File: src/rtl/vga_mode_pkg.sv
// ---------------------------------------------------------------------------
// vga_mode_pkg : one-hot display mode codes and the mode advance function
// Rev 1.0
// ---------------------------------------------------------------------------
`default_nettype none

package vga_mode_pkg;

  localparam int MODE_W = 5;

  localparam logic [MODE_W-1:0] MODE_WHITE   = 5'b00001;
  localparam logic [MODE_W-1:0] MODE_BLACK   = 5'b00010;
  localparam logic [MODE_W-1:0] MODE_RED     = 5'b00100;
  localparam logic [MODE_W-1:0] MODE_GREEN   = 5'b01000;
  localparam logic [MODE_W-1:0] MODE_MONITOR = 5'b10000;

  // Rotate left to the next enabled mode; a corrupt code or an empty mask yields WHITE.
  function automatic logic [MODE_W-1:0] next_mode(input logic [MODE_W-1:0] cur,
                                                  input logic [MODE_W-1:0] mask);
    logic [MODE_W-1:0] cand;
    logic              found;
    next_mode = MODE_WHITE;
    found     = 1'b0;
    cand      = cur;
    if ((mask != '0) && $onehot(cur)) begin
      for (int i = 0; i < MODE_W; i++) begin
        cand = {cand[MODE_W-2:0], cand[MODE_W-1]};
        if (!found && ((cand & mask) != '0)) begin
          next_mode = cand;
          found     = 1'b1;
        end
      end
    end
  endfunction

endpackage

`default_nettype wire

File: src/rtl/vga_frame_tick.sv
// ---------------------------------------------------------------------------
// vga_frame_tick : registers vsync and emits one tick per vsync assertion edge
// Rev 1.0
// ---------------------------------------------------------------------------
`default_nettype none

module vga_frame_tick #(
  parameter int VS_ACT_LOW = 1
) (
  input  logic clk,
  input  logic rst,
  input  logic vsync,
  output logic tick
);

  localparam logic INACTIVE = (VS_ACT_LOW != 0);

  logic vs_r;
  logic act_now;
  logic act_prev;

  always_ff @(posedge clk or posedge rst) begin
    if (rst) begin
      vs_r <= INACTIVE;
    end else begin
      vs_r <= vsync;
    end
  end

  assign act_now  = vsync ^ INACTIVE;
  assign act_prev = vs_r ^ INACTIVE;
  assign tick     = act_now & ~act_prev;

endmodule

`default_nettype wire

File: src/rtl/vga_mode_scheduler.sv
// ---------------------------------------------------------------------------
// vga_mode_scheduler : frame-synchronous display mode selector (optional
// VGA_MODE_MASK_EN adds a per-mode enable mask). Rev 1.0
// ---------------------------------------------------------------------------
`default_nettype none

module vga_mode_scheduler
  import vga_mode_pkg::*;
#(
  parameter int DWELL_FRAMES = 60,
  parameter int CNT_W        = 8,
  parameter int VS_ACT_LOW   = 1
) (
  input  logic              clk,
  input  logic              rst,
  input  logic              vsync,
  input  logic              key_next,
  input  logic              key_pause,
`ifdef VGA_MODE_MASK_EN
  input  logic [MODE_W-1:0] mode_mask,
`endif
  output logic [MODE_W-1:0] mode,
  output logic              mode_chg,
  output logic              paused,
  output logic [CNT_W-1:0]  dwell_cnt
);

  localparam logic             AUTO_EN    = (DWELL_FRAMES != 0);
  localparam logic [CNT_W-1:0] DWELL_LAST = CNT_W'((DWELL_FRAMES == 0) ? 0 : DWELL_FRAMES - 1);

  logic              tick;
  logic              pending;
  logic [MODE_W-1:0] enable_mask;
  logic              mode_ok;
  logic              mode_en;

`ifdef VGA_MODE_MASK_EN
  assign enable_mask = mode_mask;
`else
  assign enable_mask = '1;
`endif

  assign mode_ok = $onehot(mode);
  assign mode_en = (mode & enable_mask) != '0;

  vga_frame_tick #(
    .VS_ACT_LOW (VS_ACT_LOW)
  ) u_frame_tick (
    .clk   (clk),
    .rst   (rst),
    .vsync (vsync),
    .tick  (tick)
  );

  always_ff @(posedge clk or posedge rst) begin
    if (rst) begin
      mode      <= MODE_WHITE;
      mode_chg  <= 1'b0;
      paused    <= 1'b0;
      dwell_cnt <= '0;
      pending   <= 1'b0;
    end else begin
      mode_chg <= 1'b0;
      if (key_pause) paused <= ~paused;
      // Later pending clears in the advance branches override this set.
      if (key_next) pending <= 1'b1;

      if (!mode_ok) begin
        mode      <= MODE_WHITE;
        mode_chg  <= 1'b1;
        dwell_cnt <= '0;
      end
`ifdef VGA_MODE_MASK_EN
      else if (enable_mask == '0) begin
        mode      <= MODE_WHITE;
        mode_chg  <= (mode != MODE_WHITE);
        dwell_cnt <= '0;
        pending   <= 1'b0;
      end
`endif
      else if (tick) begin
        // Tick decisions see the pre-toggle paused value.
        if (pending || key_next || !mode_en) begin
          mode      <= next_mode(mode, enable_mask);
          mode_chg  <= 1'b1;
          dwell_cnt <= '0;
          pending   <= 1'b0;
        end else if (!paused && AUTO_EN && (dwell_cnt == DWELL_LAST)) begin
          mode      <= next_mode(mode, enable_mask);
          mode_chg  <= 1'b1;
          dwell_cnt <= '0;
        end else if (!paused && (dwell_cnt != '1)) begin
          dwell_cnt <= dwell_cnt + 1'b1;
        end
      end
    end
  end

endmodule

`default_nettype wire

File: config.mk
export PLATFORM = ihp-sg13g2
export DESIGN_NAME = vga_mode_scheduler
export DESIGN_NICKNAME = d
export VERILOG_FILES = /design/src/rtl/vga_mode_pkg.sv /design/src/rtl/vga_frame_tick.sv /design/src/rtl/vga_mode_scheduler.sv
export SDC_FILE = /design/constraint.sdc
export NUM_CORES = 1
export LEC_CHECK = 0
export ABC_AREA = 1
export BUFFER_PORTS_ARGS = -buffer_cell sg13g2_buf_4
export CAP_MARGIN = 30
export CORE_AREA = 18 18 81 84
export CTS_CLUSTER_DIAMETER = 50
export DETAILED_ROUTE_END_ITERATION = 10
export DIE_AREA = 0 0 99 102
export PLACE_DENSITY_LB_ADDON = 0.2
export SLEW_MARGIN = 20
export SYNTH_ARGS = -nofsm -noshare
export SYNTH_HDL_FRONTEND = slang
export SYNTH_SLANG_ARGS = --single-unit
File: constraint.sdc
create_clock -name clk -period 1.25 [get_ports clk]
set_input_delay 0.25 -clock clk [delete_from_list [all_inputs] [get_ports clk]]
set_output_delay 0.25 -clock clk [all_outputs]
set_load 0.01 [all_outputs]
; Yosys cells after proc, flatten, opt, wreduce, memory -nomap -nowiden
; Index checks and enable logic that the tools add are counted.
[classes]
n_addsub = 5
n_mul = 0
div = 0
order_cmp = 0
eq_ne = 8
shift = 0
n_mux = 61
bitwise_logic = 3
reduce_logical = 25
[ops]
columns = op, count
row1 = two-way mux 5 bit, 13
row2 = two-way mux 1 bit, 43
row3 = two-way mux 8 bit, 5
row4 = logical AND 1 bit, 10
row5 = logical NOT 1 bit, 10
row6 = "adder 8 x 1 -> 8 bit, second input constant", 1
row7 = "equality test 8 x 6 -> 1 bit, second input constant", 1
row8 = "inequality test 8 bit, second input constant", 1
row9 = "inequality test 3 bit, second input constant", 2
row10 = nonzero test 5 bit, 1
row11 = adder 1 x 1 -> 2 bit, 2
row12 = "inequality test 4 x 1 -> 1 bit, second input constant", 1
row13 = AND reduction 4 bit, 1
row14 = adder 2 x 2 -> 3 bit, 1
row15 = adder 3 x 1 -> 3 bit, 1
row16 = "equality test 3 x 1 -> 1 bit, second input constant", 1
row17 = "inequality test 3 x 1 -> 1 bit, second input constant", 1
row18 = logical OR 1 bit, 2
row19 = "inequality test 2 bit, second input constant", 1
row20 = inverter 1 bit, 2
row21 = AND reduction 2 bit, 1
row22 = AND 1 bit, 1
[word_totals]
reg_bits = 17
latch_bits = 0
ram_bits = 0
romBits = 0
output_inout_bits = 15
word_cells = 108
mem_count = 0

; Depth between registers and ports, before layout
; Gate-level depths: netlist (run 1).
[logic_depth]
word_depth = 34
depth_mapped = 10
depth_no_buf = 10

; Hierarchy
; A second synthesis (run 1) with hierarchy kept.
[hier_totals]
cells_unflattened = 117
hier_area_um2 = 1678.3
[modules_own_cells]
columns = mod, n_inst, cells_per_inst, area_each_um2
row1 = vga_mode_scheduler, 1, 113, 1607.6
row2 = vga_frame_tick, 1, 4, 70.8

; Least setup slack after synthesis (run 1)
; No wires, ideal clock.
[synth_timing]
path_type = reg-to-reg
startpoint = reg mode[1]
endpoint = reg dwell_cnt[4]
arrival_ns = 0.884
slack_ns = 0.249
path_stages_with_launch = 11
n_path_buf = 0
synth_period_minus_slack_ns = 1.001
path_cell_list = dfrbpq_1 > inv_1 > nand2_1 > nand2b_1 > nand3_1 > nand2_2 > nor2b_2 > nand2_2 > nor2_1 > nand2_1 > nand2_1
[synth_between]
elab_chain_cells = 6
elab_cells_between_ends = 13
cone_classes = add/sub (3) / eq/ne (3) / mux (3) / reduce/logical (4)
[synth_rtl]
columns = item, line
row1 = from (decl), vga_mode_scheduler.sv:22  ; output logic [MODE_W-1:0] mode,
row2 = from (signal assigned), vga_mode_scheduler.sv:84  ; mode <= next_mode(mode, enable_mask);
row3 = from (signal assigned), vga_mode_scheduler.sv:89  ; mode <= next_mode(mode, enable_mask);
row4 = adder 1 x 1 -> 2 bit (not written as such) or nonzero test 5 bit (tied branches), "vga_mode_scheduler.sv:43, vga_mode_scheduler.sv:44"
row5 = adder 2 x 2 -> 3 bit (not written as such) or logical NOT 1 bit (tied branches), "vga_mode_scheduler.sv:43, vga_mode_scheduler.sv:83"
row6 = adder 3 x 1 -> 3 bit (not written as such) or logical OR 1 bit (tied branches), "vga_mode_scheduler.sv:43, vga_mode_scheduler.sv:83"
row7 = equality test 3 x 1 -> 1 bit or two-way mux 8 bit (tied branches), "vga_mode_scheduler.sv:43, vga_mode_scheduler.sv:83"
row8 = inequality test 4 x 1 -> 1 bit (no source line) (tied with other cells), --
row9 = AND reduction 2 bit (no source line) or two-way mux 8 bit (tied branches), --
row10 = to (signal assigned), vga_mode_scheduler.sv:93  ; dwell_cnt <= dwell_cnt + 1'b1;
row11 = to (decl), vga_mode_scheduler.sv:25  ; output logic [CNT_W-1:0] dwell_cnt
; Several ways; a longest one is shown, not always the timed one. The select of a mux whose other input is x is not followed.
; A chain may end at the register's enable or synchronous reset.

; Final worst setup path (run 1)
[layout_timing]
startpoint = reg mode[2]
endpoint = reg dwell_cnt[2]
; Same word-level chain as after synthesis.

==> flow_metrics.py, run 1 <==
metrics = {
    "power": {
        "fin_total_pwr_w": 0.00166,
        "vdd_ir_drop_max_mv": 29.0,
        "power.leakage_nw": 129,
        "cellPowerDensity_nw_per_um2": 794,
    },
    "die": {
        "die_y_um": 102,
        "full_die_area_um2": 10100,
        "die-width_um": 99,
        "taps": 0,
        "boundaryPins": 20,
        "start_util": 0.424,
        "fp.coreArea_um2": 4010,
        "rows": 17,
    },
    "timing": {
        "final.setup_skew_ps": 4.44,
        "layout_worst_path_cycle_share": 0.888,
        "timing.max_slew.rel_slack": 0.901,
        "worstMarginPinSlew_ps": 248,
        "layout_min_cycle_time_ps": 1110,
        "maxClockFrequency_ghz": 0.901,
        "timing.final.hold_violations": 0,
        "fanout_violations": 0,
        "rsz0062_at_grt": "no",
        "setup-violations-final": 0,
        "timing.setup.tns_ps": 0,
        "slew_viol_final": 0,
    },
    "routing": {
        "pre_antenna_drt_iters": 4,
        "violation_count_after_the_first_detailed_route_iteration": 44,
        "wl_metal3_um": 1210,
        "post-route-drc-count": 0,
        "routedWlPerCell_um": 18.8,
        "metal2Wirelength_um": 1570,
        "avgViaCountPerCell": 5.28,
        "antenna_left": 0,
        "detail_route.wirelength_um": 2860,
        "vias": 802,
        "detailroute.wirelength.metal4_um": 77,
    },
    "outcome": {
        "outcome": "complete, no violations",
    },
    "yosys": {
        "synthesis.instances": 120,
        "yosys_warnings": 1,
        "synthesis.nets": 125,
        "ys_ff_latch": 17,
        "netlist_area_um2": 1700,
        "synth_area_per_cell_um2": 14.2,
        "yosysSeqAreaShare": 0.490,
        "synth.area.top_cells": "dfrbpq_1 (49%), nand2_1 (17%), nand3_1 (6.9%)",
        "synth.largest_area_cell": "dfrbpq_1",
        "post_synth_num_cell_types": 19,
        "synth_top_area_frac": 0.490,
    },
    "grt": {
        "first_global_vias": 837,
        "antenna_found_initial": 0,
        "grtUsagemetal3": 0.0713,
        "grt.metal2_usage": 0.116,
        "gr-max-usage-layer": "Metal2",
        "global_route_wire_length_before_repair_um": 4920,
        "grt-ovfl-total": 0,
        "groute.usage.overall": 0.0458,
        "largest_net_degree_at_the_start_of_global_routing": 9,
        "global_route.usage.metal4": 0,
    },
    "cells_and_area": {
        "layout.filler_cells": 240,
        "area_delta_synth_final_pct": 22.6,
        "antenna-diode-count": 0,
        "nets": 156,
        "proportion_of_layout_cells_with_a_drive_suffix_above_1": 0.250,
    },
    "critical_path": {
        "worstRegToRegCells": 10,
        "critical_path.startpoint_type": "flop",
        "r2r_slack_ps": 140,
        "reg2reg_from": "mode[2]$_DFFE_PP0P_",
        "r2r_end": "dwell_cnt[2]$_DFFE_PP0P_",
        "path_class": "flop to flop",
        "critPathMaxFanout": 5,
        "cp.arrival_ps": 1180,
        "setup.worst_path.end": "dwell_cnt[2]$_DFFE_PP0P_",
        "crit_start": "mode[2]$_DFFE_PP0P_",
        "kind_of_end_point_of_the_critical_path": "flop",
        "worst_ep_required_time_ps": 1320,
    },
    "placed_design": {
        "post-dp-hpwl_um": 2270,
        "place.gp.congestion": 0.458,
        "portBuffers": 19,
    },
    "min_path": {
        "worst_hold_path_type": "input pin to flop",
        "whs_path_depth": 2,
    },
    "clock_tree": {
        "maximum_buffer_depth_of_the_clock_tree": 2,
        "cts_root_buffer": "buf_2",
        "worstSkewPairLatency_ps": 190,
        "clock_tree.htree_level_count": 2,
        "cts_hold_repair.buffers": 0,
        "cts_tree": "done",
        "cts.clk_slew.worst_paths_ps": 60,
        "tritoncts_buffer_count": 5,
        "cts.sinks": 17,
    },
    "job": {
        "drv.max_cap_violation_count": 0,
    },
}
==> worst max-delay path, stage by stage (launching register included) <==
cell	delay (ps)
dfrbpq_1	220
nor2_1	110
nor2_1	70
nor2_2	70
nand2_2	70
nor2b_2	110
nand2_2	90
buf_4	90
nor2_1	60
nand2_1	60
nand2_1	40
==> cell families after synthesis <==
group / count (synthesis) / synth area share
flip-flops: 17 / 0.490
AND/OR/NAND/NOR: 82 / 0.404
buffers and inverters: 12 / 0.0416
AO/OA/AOI/OAI: 4 / 0.0213
XOR/XNOR: 5 / 0.0427
==> stage by stage <==
stage          hold WS (ps)  area (µm²)  setup slack [ps]   util  std cells
6_report                191        2080               141  0.520        152
5_1_grt                 161        2080              13.9  0.520        152
4_1_cts                 176        2070              74.9  0.515        151
3_5_place_dp            284        2000              93.9  0.500        143
3_3_place_gp            283        2000               121  0.500        143
2_1_floorplan           291        1700               249      -        120
==> placed cells by master, fill, tap and decap left out, drive strengths merged, types with 2 or more instances in the layout <==
master | synthesis | final
inv | 12 | 15
nor3 | 3 | 3
nand2b | 3 | 3
o21ai | 2 | 2
nor2b | 3 | 3
a21oi | 2 | 2
buf | 0 | 29
nand3 | 13 | 13
nor2 | 13 | 13
nand2 | 45 | 45
xnor2 | 4 | 4
dfrbpq | 17 | 17
==> power by group <==
group	switching (W)	total [W]	internal (W)
clock network	0.000124	0.000211	0.0000866
registers	0.0000592	0.000940	0.000881
logic	0.000296	0.000505	0.000210
==> synth_stat cells (all sizes together) <==
cell type  instances
nand4              1
dfrbpq            17
nand3b             1
xor2               1
o21ai              2
a21oi              2
nand3             13
nand2             45
nor2              13
xnor2              4
nor2b              3
inv               12
nor3               3
nand2b             3
==> metal layers <==
metal	vias to the layer above	share of wire
Metal5	-	0
Metal2	345	0.55
Metal3	7	0.42
Metal4	0	0.027
Metal1	450	-
==> state kept, by name, indices dropped and copies added (netlist names) <==
register and flops:
dwell_cnt 8, pending 1, paused 1, u_frame_tick.vs_r 1
mode 5, mode_chg 1
==> final cells by class <==
type,instances,area (µm²),share of cell area
Clock inverter,3,16.3,0.00783
Timing Repair Buffer,24,319,0.153
Multi-Input combinational cell,91,797,0.382
Sequential cell,17,836,0.401
Clock buffer,5,45.4,0.0218
Inverter,12,70.8,0.0339
==> how the worst min path moves through the flow <==
stage / slack, ps / to / start
after detailed placement: 280 / paused$_DFFE_PP0P_ / paused$_DFFE_PP0P_
after CTS: 180 / paused$_DFFE_PP0P_ / key_pause
after global placement: 280 / paused$_DFFE_PP0P_ / paused$_DFFE_PP0P_
after global routing: 160 / u_frame_tick.vs_r$_DFF_PP1_ / vsync
after floorplan: 290 / paused$_DFFE_PP0P_ / paused$_DFFE_PP0P_
final: 190 / u_frame_tick.vs_r$_DFF_PP1_ / vsync
==> timing repair <==
action                                  CTS  global route
resized for setup                         0             2
endpoints found under the setup margin    0            13
setup buffers                             0             1
(Power assumes the default switching activity.)
==> run 2, diff against run 1 <==
SYNTH_HIERARCHICAL = 1   (was unset)
==> run 2 against run 1 <==
  * Setup slack lost 45 ps
  * Register-to-register slack got worse by 50 ps
  * Worst hold slack got worse by 15 ps
  * First-iteration DRC count shrank 14%
  * Combinational power is 1% lower
  * Critical path depth up 1
  * Flip-flop and latch count unchanged
  * Sequential power increased by 1%
  * Global-route usage grew 0.27 points
  * Largest power group unchanged
==> flow_metrics.py, run 2 <==
metrics = {
    "critical_path": {
        "crit_chain": "inv_2 > nand2_1 > nor2_2 > nor2_1 > nor2_2 > nand2_2 > nor2b_2 > nand2_2 > buf_2 > nand3_1 > nand2_1",
        "r2r_slack_ps": 100,
        "critical_path.startpoint_type": "flop",
        "path_class": "flop to flop",
        "worst_ep_required_time_ps": 1330,
        "path_delay_family": "simple AND/OR/NAND/NOR gates",
        "timing.critical_path.slowest_cell_delay_ps": 210,
        "worstRegToRegCells": 11,
        "critPathMaxFanout": 6,
        "cp.arrival_ps": 1240,
        "critical_path.slowest_cell": "dfrbpq_2",
        "reg2reg_from": "mode[1]$_DFFE_PP0P_",
        "worst-path-buf-inv": 2,
        "crit_start": "mode[1]$_DFFE_PP0P_",
        "kind_of_end_point_of_the_critical_path": "flop",
        "r2r_end": "mode[4]$_DFFE_PP0P_",
    },
    "timing": {
        "maxClockFrequency_ghz": 0.866,
        "final.setup_skew_ps": 4.36,
        "rsz0062_at_grt": "yes",
        "timing.final.hold_violations": 0,
        "layout_worst_path_cycle_share": 0.924,
        "post-route-worst-setup-slack_ps": 95.1,
        "setup-violations-final": 0,
        "layout_min_cycle_time_ps": 1150,
        "worstMarginPinSlew_ps": 254,
        "fanout_violations": 0,
        "timing.max_slew.rel_slack": 0.899,
        "slew_viol_final": 0,
    },
    "power": {
        "netSwitchingFraction": 0.296,
        "share_comb_of_total_power": 0.300,
        "power.share.sequential": 0.571,
        "switching_power_w": 0.000493,
        "power.leakage_nw": 130,
        "vdd_ir_drop_max_mv": 7.80,
        "fin_total_pwr_w": 0.00166,
        "share_clk_of_total_power": 0.129,
        "cellPowerDensity_nw_per_um2": 797,
        "cell_internal_pwr_w": 0.00117,
    },
    "die": {
        "boundaryPins": 20,
        "rows": 17,
        "taps": 0,
        "fp.coreArea_um2": 4010,
        "die-width_um": 99,
        "full_die_area_um2": 10100,
        "start_util": 0.419,
        "die_y_um": 102,
    },
    "cells_and_area": {
        "largest_reg_flops": 8,
        "final_cell_mix": "nand2_1 (37), buf_4 (19), dfrbpq_1 (15)",
        "largest_registers": "dwell_cnt x8, mode x5",
        "top_register": "dwell_cnt",
        "antenna-diode-count": 0,
        "layout.cell_area.non_filler_um2": 2090,
        "layout.cells.most_common": "nand2_1",
        "nets": 156,
        "area_delta_synth_final_pct": 24.3,
        "proportion_of_layout_cells_with_a_drive_suffix_above_1": 0.270,
    },
    "placed_design": {
        "place.gp.congestion": 0.479,
        "dp_worst_setup_slack_ps": 76.5,
        "portBuffers": 19,
        "placement_stage_cell_area_um2": 1990,
        "post-dp-hpwl_um": 2370,
    },
    "outcome": {
        "outcome": "complete, no violations",
    },
    "clock_tree": {
        "cts.clk_slew.worst_paths_ps": 60,
        "clock_tree.htree_level_count": 2,
        "cts_root_buffer": "buf_2",
        "cts_tree": "done",
        "maximum_buffer_depth_of_the_clock_tree": 2,
        "cts.sinks": 17,
        "tritoncts_buffer_count": 5,
        "worstSkewPairLatency_ps": 190,
    },
    "yosys": {
        "synth.area.top_cells": "dfrbpq_1 (50%), nand2_1 (16%), nor2_1 (6.5%)",
        "netlist_area_um2": 1680,
        "yosys_warnings": 4,
        "ys_ff_latch": 17,
        "main_combinational_cell_family_by_area_after_synthesis": "simple AND/OR/NAND/NOR gates",
        "synthesis.nets": 122,
        "post_synth_num_cell_types": 19,
        "synth_area_per_cell_um2": 14.3,
        "synthSimpleGateAreaFrac": 0.405,
        "synthMostInstantiatedCell": "nand2_1",
        "synth.largest_area_cell": "dfrbpq_1",
        "ys_top_cells_by_count": "nand2_1 (37), dfrbpq_1 (17), nor2_1 (15)",
        "synth_top_area_frac": 0.496,
        "synth-xor-area-share": 0.0519,
        "synthesis.instances": 117,
        "yosysSeqAreaShare": 0.496,
        "synth.mux.area_fraction": 0,
        "synth_compound_area_frac": 0.0162,
        "synth-main-ff-cell": "dfrbpq_1",
    },
    "routing": {
        "antenna_left": 0,
        "detail_route.wirelength_um": 3090,
        "avgViaCountPerCell": 5.37,
        "routedWlPerCell_um": 20.3,
        "post-route-drc-count": 0,
        "violation_count_after_the_first_detailed_route_iteration": 38,
        "vias": 816,
        "pre_antenna_drt_iters": 4,
    },
    "min_path": {
        "worst_hold_path_type": "input pin to flop",
        "min_to": "u_frame_tick/vs_r$_DFF_PP1_",
        "worstHoldStart": "vsync",
        "whs_path_depth": 2,
    },
    "job": {
        "drv.max_cap_violation_count": 0,
    },
    "grt": {
        "grt-ovfl-total": 0,
        "groute.usage.overall": 0.0485,
        "first_global_vias": 878,
        "largest_net_degree_at_the_start_of_global_routing": 9,
        "global_route_wire_length_before_repair_um": 5290,
        "antenna_found_initial": 0,
    },
}
==> run 2: cell types whose count changed in the layout (fill, tap and decap cells not counted), moves of 2 or more <==
cell,change
nand2_1,-2
nor2_1,+2
inv_2,+2
inv_1,-4
nor2_2,+2
buf_2,+2
buf_1,+2
xor2_1,+2
==> run 2: cell families (layout without fill, tap and decap cells) <==
logic type / Yosys count / after routing
AOI/OAI and AO/OA: 3 / 3
and+or+nand+nor: 82 / 82
buffers and inverters: 9 / 44
DFF: 17 / 17
xor gates and xnor gates: 6 / 6
==> run 2: how the worst max path moves through the flow <==
stage / endpoint / slack (ps) / cells past startpoint
2_1_floorplan: dwell_cnt[3]$_DFFE_PP0P_ / 170 / 8
3_3_place_gp: mode[1]$_DFFE_PP0P_ / 150 / 11
3_5_place_dp: mode[4]$_DFFE_PP0P_ / 80 / 11
4_1_cts: mode[1]$_DFFE_PP0P_ / 60 / 11
5_1_grt: dwell_cnt[3]$_DFFE_PP0P_ / -6 / 11
6_report: mode[4]$_DFFE_PP0P_ / 100 / 11
==> run 2: area by class of cell <==
cell class | count | area (µm²)
fillers | 243 | 1920
multi-input cells | 91 | 798
repair buffers | 27 | 337
clock inverters | 3 | 16.3
inverters | 9 | 52.6
clock buffers | 5 | 45.4
flip-flops and latches | 17 | 836
==> run 2: power groups by stage <==
stage,Sequential [W],Combinational (W),Clock [W]
final,0.000950,0.000500,0.000215
after global routing,0.000962,0.000557,0.000250
after CTS,0.000946,0.000492,0.000223
after detailed placement,0.000960,0.000489,0
after global placement,0.000952,0.000478,0
after floorplan,0.000954,0.000280,0
==> run 2: per-layer routing <==
layer / global-route usage / up-vias / wire length [µm]
Metal1: - / 451 / -
Metal2: 0.117 / 353 / 1680
Metal3: 0.0806 / 10 / 1350
Metal4: 0 / 2 / 33
Metal5: 0 / - / 17
==> run 2: what timing repair did <==
| item | 4_1_cts | 5_1_grt |
|---|---|---|
| setup endpoints to repair | 0 | 13 |
| setup buffers | 0 | 3 |
| hold buffers | 0 | 0 |
| gates resized for setup | 0 | 5 |
==> run 2: per-stage QoR <==
stage	util	hold slack, ps	cells	setup TNS [ps]
2_1_floorplan	-	301	117	0
3_3_place_gp	0.497	304	141	0
3_5_place_dp	0.497	319	141	0
4_1_cts	0.512	168	149	0
5_1_grt	0.520	153	152	-24.7
6_report	0.520	176	152	0
==> run 3, diff against run 2 <==
BUFFER_PORTS_ARGS = unset   (was -buffer_cell sg13g2_buf_4)
DONT_BUFFER_PORTS = 1   (was unset)
SYNTH_HIERARCHICAL = unset   (was 1)
clock period = 1.3 ns   (was 1.25 ns; I/O delays follow)
==> run 3 against run 2 <==
  * Core utilization is 6.7 points lower
  * Cell count is 11% lower
  * Count of clock-buffer cells in the layout stayed put
  * Global-route usage is 0.28 points lower
==> flow_metrics.py, run 3 (synthesized netlist as in run 1, its figures left out) <==
metrics = {
    "die": {
        "die_y_um": 102,
        "boundaryPins": 20,
        "start_util": 0.424,
        "fp.coreArea_um2": 4010,
        "rows": 17,
        "die-width_um": 99,
        "taps": 0,
        "full_die_area_um2": 10100,
    },
    "timing": {
        "hold-worst-slack_ps": 131,
        "layout_min_cycle_time_ps": 1130,
        "slew_viol_final": 0,
        "layout_worst_path_cycle_share": 0.873,
        "post-route-worst-setup-slack_ps": 165,
        "fanout_violations": 0,
        "rsz0062_at_grt": "no",
        "timing.max_slew.rel_slack": 0.907,
        "setup-violations-final": 0,
        "timing.final.hold_violations": 0,
        "final.setup_skew_ps": 5.08,
        "maxClockFrequency_ghz": 0.881,
        "timing.setup.tns_ps": 0,
        "worstMarginPinSlew_ps": 234,
    },
    "min_path": {
        "min_to": "u_frame_tick.vs_r$_DFF_PP1_",
        "worstHoldStart": "vsync",
        "worst_hold_path_type": "input pin to flop",
        "whs_path_depth": 1,
    },
    "critical_path": {
        "critical_path.startpoint_type": "flop",
        "critical_path.slowest_cell": "dfrbpq_1",
        "path_delay_family": "simple AND/OR/NAND/NOR gates",
        "reg2reg_from": "mode[3]$_DFFE_PP0P_",
        "timing.critical_path.slowest_cell_delay_ps": 250,
        "worst_ep_required_time_ps": 1390,
        "worst-path-buf-inv": 1,
        "kind_of_end_point_of_the_critical_path": "flop",
        "r2r_slack_ps": 170,
        "critPathMaxFanout": 6,
        "cp.arrival_ps": 1220,
        "r2r_end": "mode[3]$_DFFE_PP0P_",
        "path_class": "flop to flop",
        "path_common_cell": "nand2_2",
        "worstRegToRegCells": 9,
        "crit_chain": "nor3_2 > nor2_1 > nor2_2 > nand2_2 > nor2b_2 > nand2_2 > buf_1 > nand3_1 > nand2_1",
    },
    "clock_tree": {
        "worstSkewPairLatency_ps": 190,
        "cts.sinks": 17,
        "cts_root_buffer": "buf_2",
        "maximum_buffer_depth_of_the_clock_tree": 2,
        "post_cts.repair.setup_buffers": 0,
        "cts_hold_repair.buffers": 0,
        "clock_tree.htree_level_count": 2,
        "tritoncts_buffer_count": 5,
        "cts_tree": "done",
        "cts.clk_slew.worst_paths_ps": 60,
        "post_cts.resized_instances": 0,
    },
    "power": {
        "cellPowerDensity_nw_per_um2": 820,
        "power.leakage_nw": 144,
        "fin_total_pwr_w": 0.00149,
        "vdd_ir_drop_max_mv": 8.53,
    },
    "routing": {
        "antenna_left": 0,
        "violation_count_after_the_first_detailed_route_iteration": 96,
        "detail_route.wirelength_um": 2880,
        "routedWlPerCell_um": 21.3,
        "avgViaCountPerCell": 5.65,
        "post-route-drc-count": 0,
        "vias": 763,
        "pre_antenna_drt_iters": 4,
    },
    "grt": {
        "groute.usage.overall": 0.0457,
        "global_route.usage.metal4": 0,
        "global_route_wire_length_before_repair_um": 4800,
        "grt.metal2_usage": 0.111,
        "antenna_found_initial": 0,
        "first_global_vias": 779,
        "gr-max-usage-layer": "Metal2",
        "grtUsagemetal3": 0.0751,
        "grt-ovfl-total": 0,
        "largest_net_degree_at_the_start_of_global_routing": 9,
    },
    "cells_and_area": {
        "proportion_of_layout_cells_with_a_drive_suffix_above_1": 0.141,
        "layout.cells.most_common": "nand2_1",
        "largest_reg_flops": 8,
        "final_cell_mix": "nand2_1 (39), inv_1 (14), dfrbpq_1 (14)",
        "top_register": "dwell_cnt",
        "final_util": 0.453,
        "antenna-diode-count": 0,
        "nets": 139,
        "largest_registers": "dwell_cnt x8, mode x5",
        "area_delta_synth_final_pct": 6.94,
    },
    "placed_design": {
        "place.gp.congestion": 0.476,
        "portBuffers": 0,
        "dp_worst_setup_slack_ps": 122,
        "post-dp-hpwl_um": 2240,
    },
    "job": {
        "drv.max_cap_violation_count": 0,
    },
    "outcome": {
        "outcome": "complete, no violations",
    },
}
[run 3: changes by cell type in the layout (fill, tap and decap cells not counted), moves of 2 or more]
cell and change:
xor2_1 -2, nor2_2 -2, inv_1 +4, inv_2 -2
buf_4 -19, buf_2 -2, nor2_1 -2, nand2_1 +2
[run 3: report_power, final]
| part | total [W] | internal, W | switching [W] |
|---|---|---|---|
| Clock | 0.000205 | 0.0000833 | 0.000122 |
| Sequential | 0.000919 | 0.000847 | 0.0000720 |
| Combinational | 0.000367 | 0.000112 | 0.000255 |
[run 3: per-layer routing]
metal	up-vias	wire length [µm]
Metal5	-	0
Metal4	0	57
Metal3	12	1260
Metal2	331	1570
Metal1	420	-
[run 3: final cells by class]
type	count	area (µm²)
fillers	240	2190
repair buffers	7	50.8
clock inverters	3	16.3
multi-input cells	91	797
inverters	12	70.8
clock buffers	5	45.4
flip-flops and latches	17	838
[run 3: worst max-delay path by stage]
| stage | from | to | cells past startpoint |
|---|---|---|---|
| after detailed placement | mode[1]$_DFFE_PP0P_ | mode[3]$_DFFE_PP0P_ | 10 |
| after CTS | mode[1]$_DFFE_PP0P_ | mode[1]$_DFFE_PP0P_ | 10 |
| after floorplan | mode[1]$_DFFE_PP0P_ | dwell_cnt[4]$_DFFE_PP0P_ | 10 |
| after global routing | mode[2]$_DFFE_PP0P_ | mode[1]$_DFFE_PP0P_ | 9 |
| final | mode[3]$_DFFE_PP0P_ | mode[3]$_DFFE_PP0P_ | 9 |
| after global placement | mode[1]$_DFFE_PP0P_ | mode[0]$_DFFE_PP1P_ | 10 |
[run 3: stage by stage]
stage | area, µm² | instances
finish | 1820 | 135
CTS | 1810 | 135
global placement | 1750 | 127
detailed placement | 1750 | 127
floorplan | 1700 | 120
global route | 1820 | 135
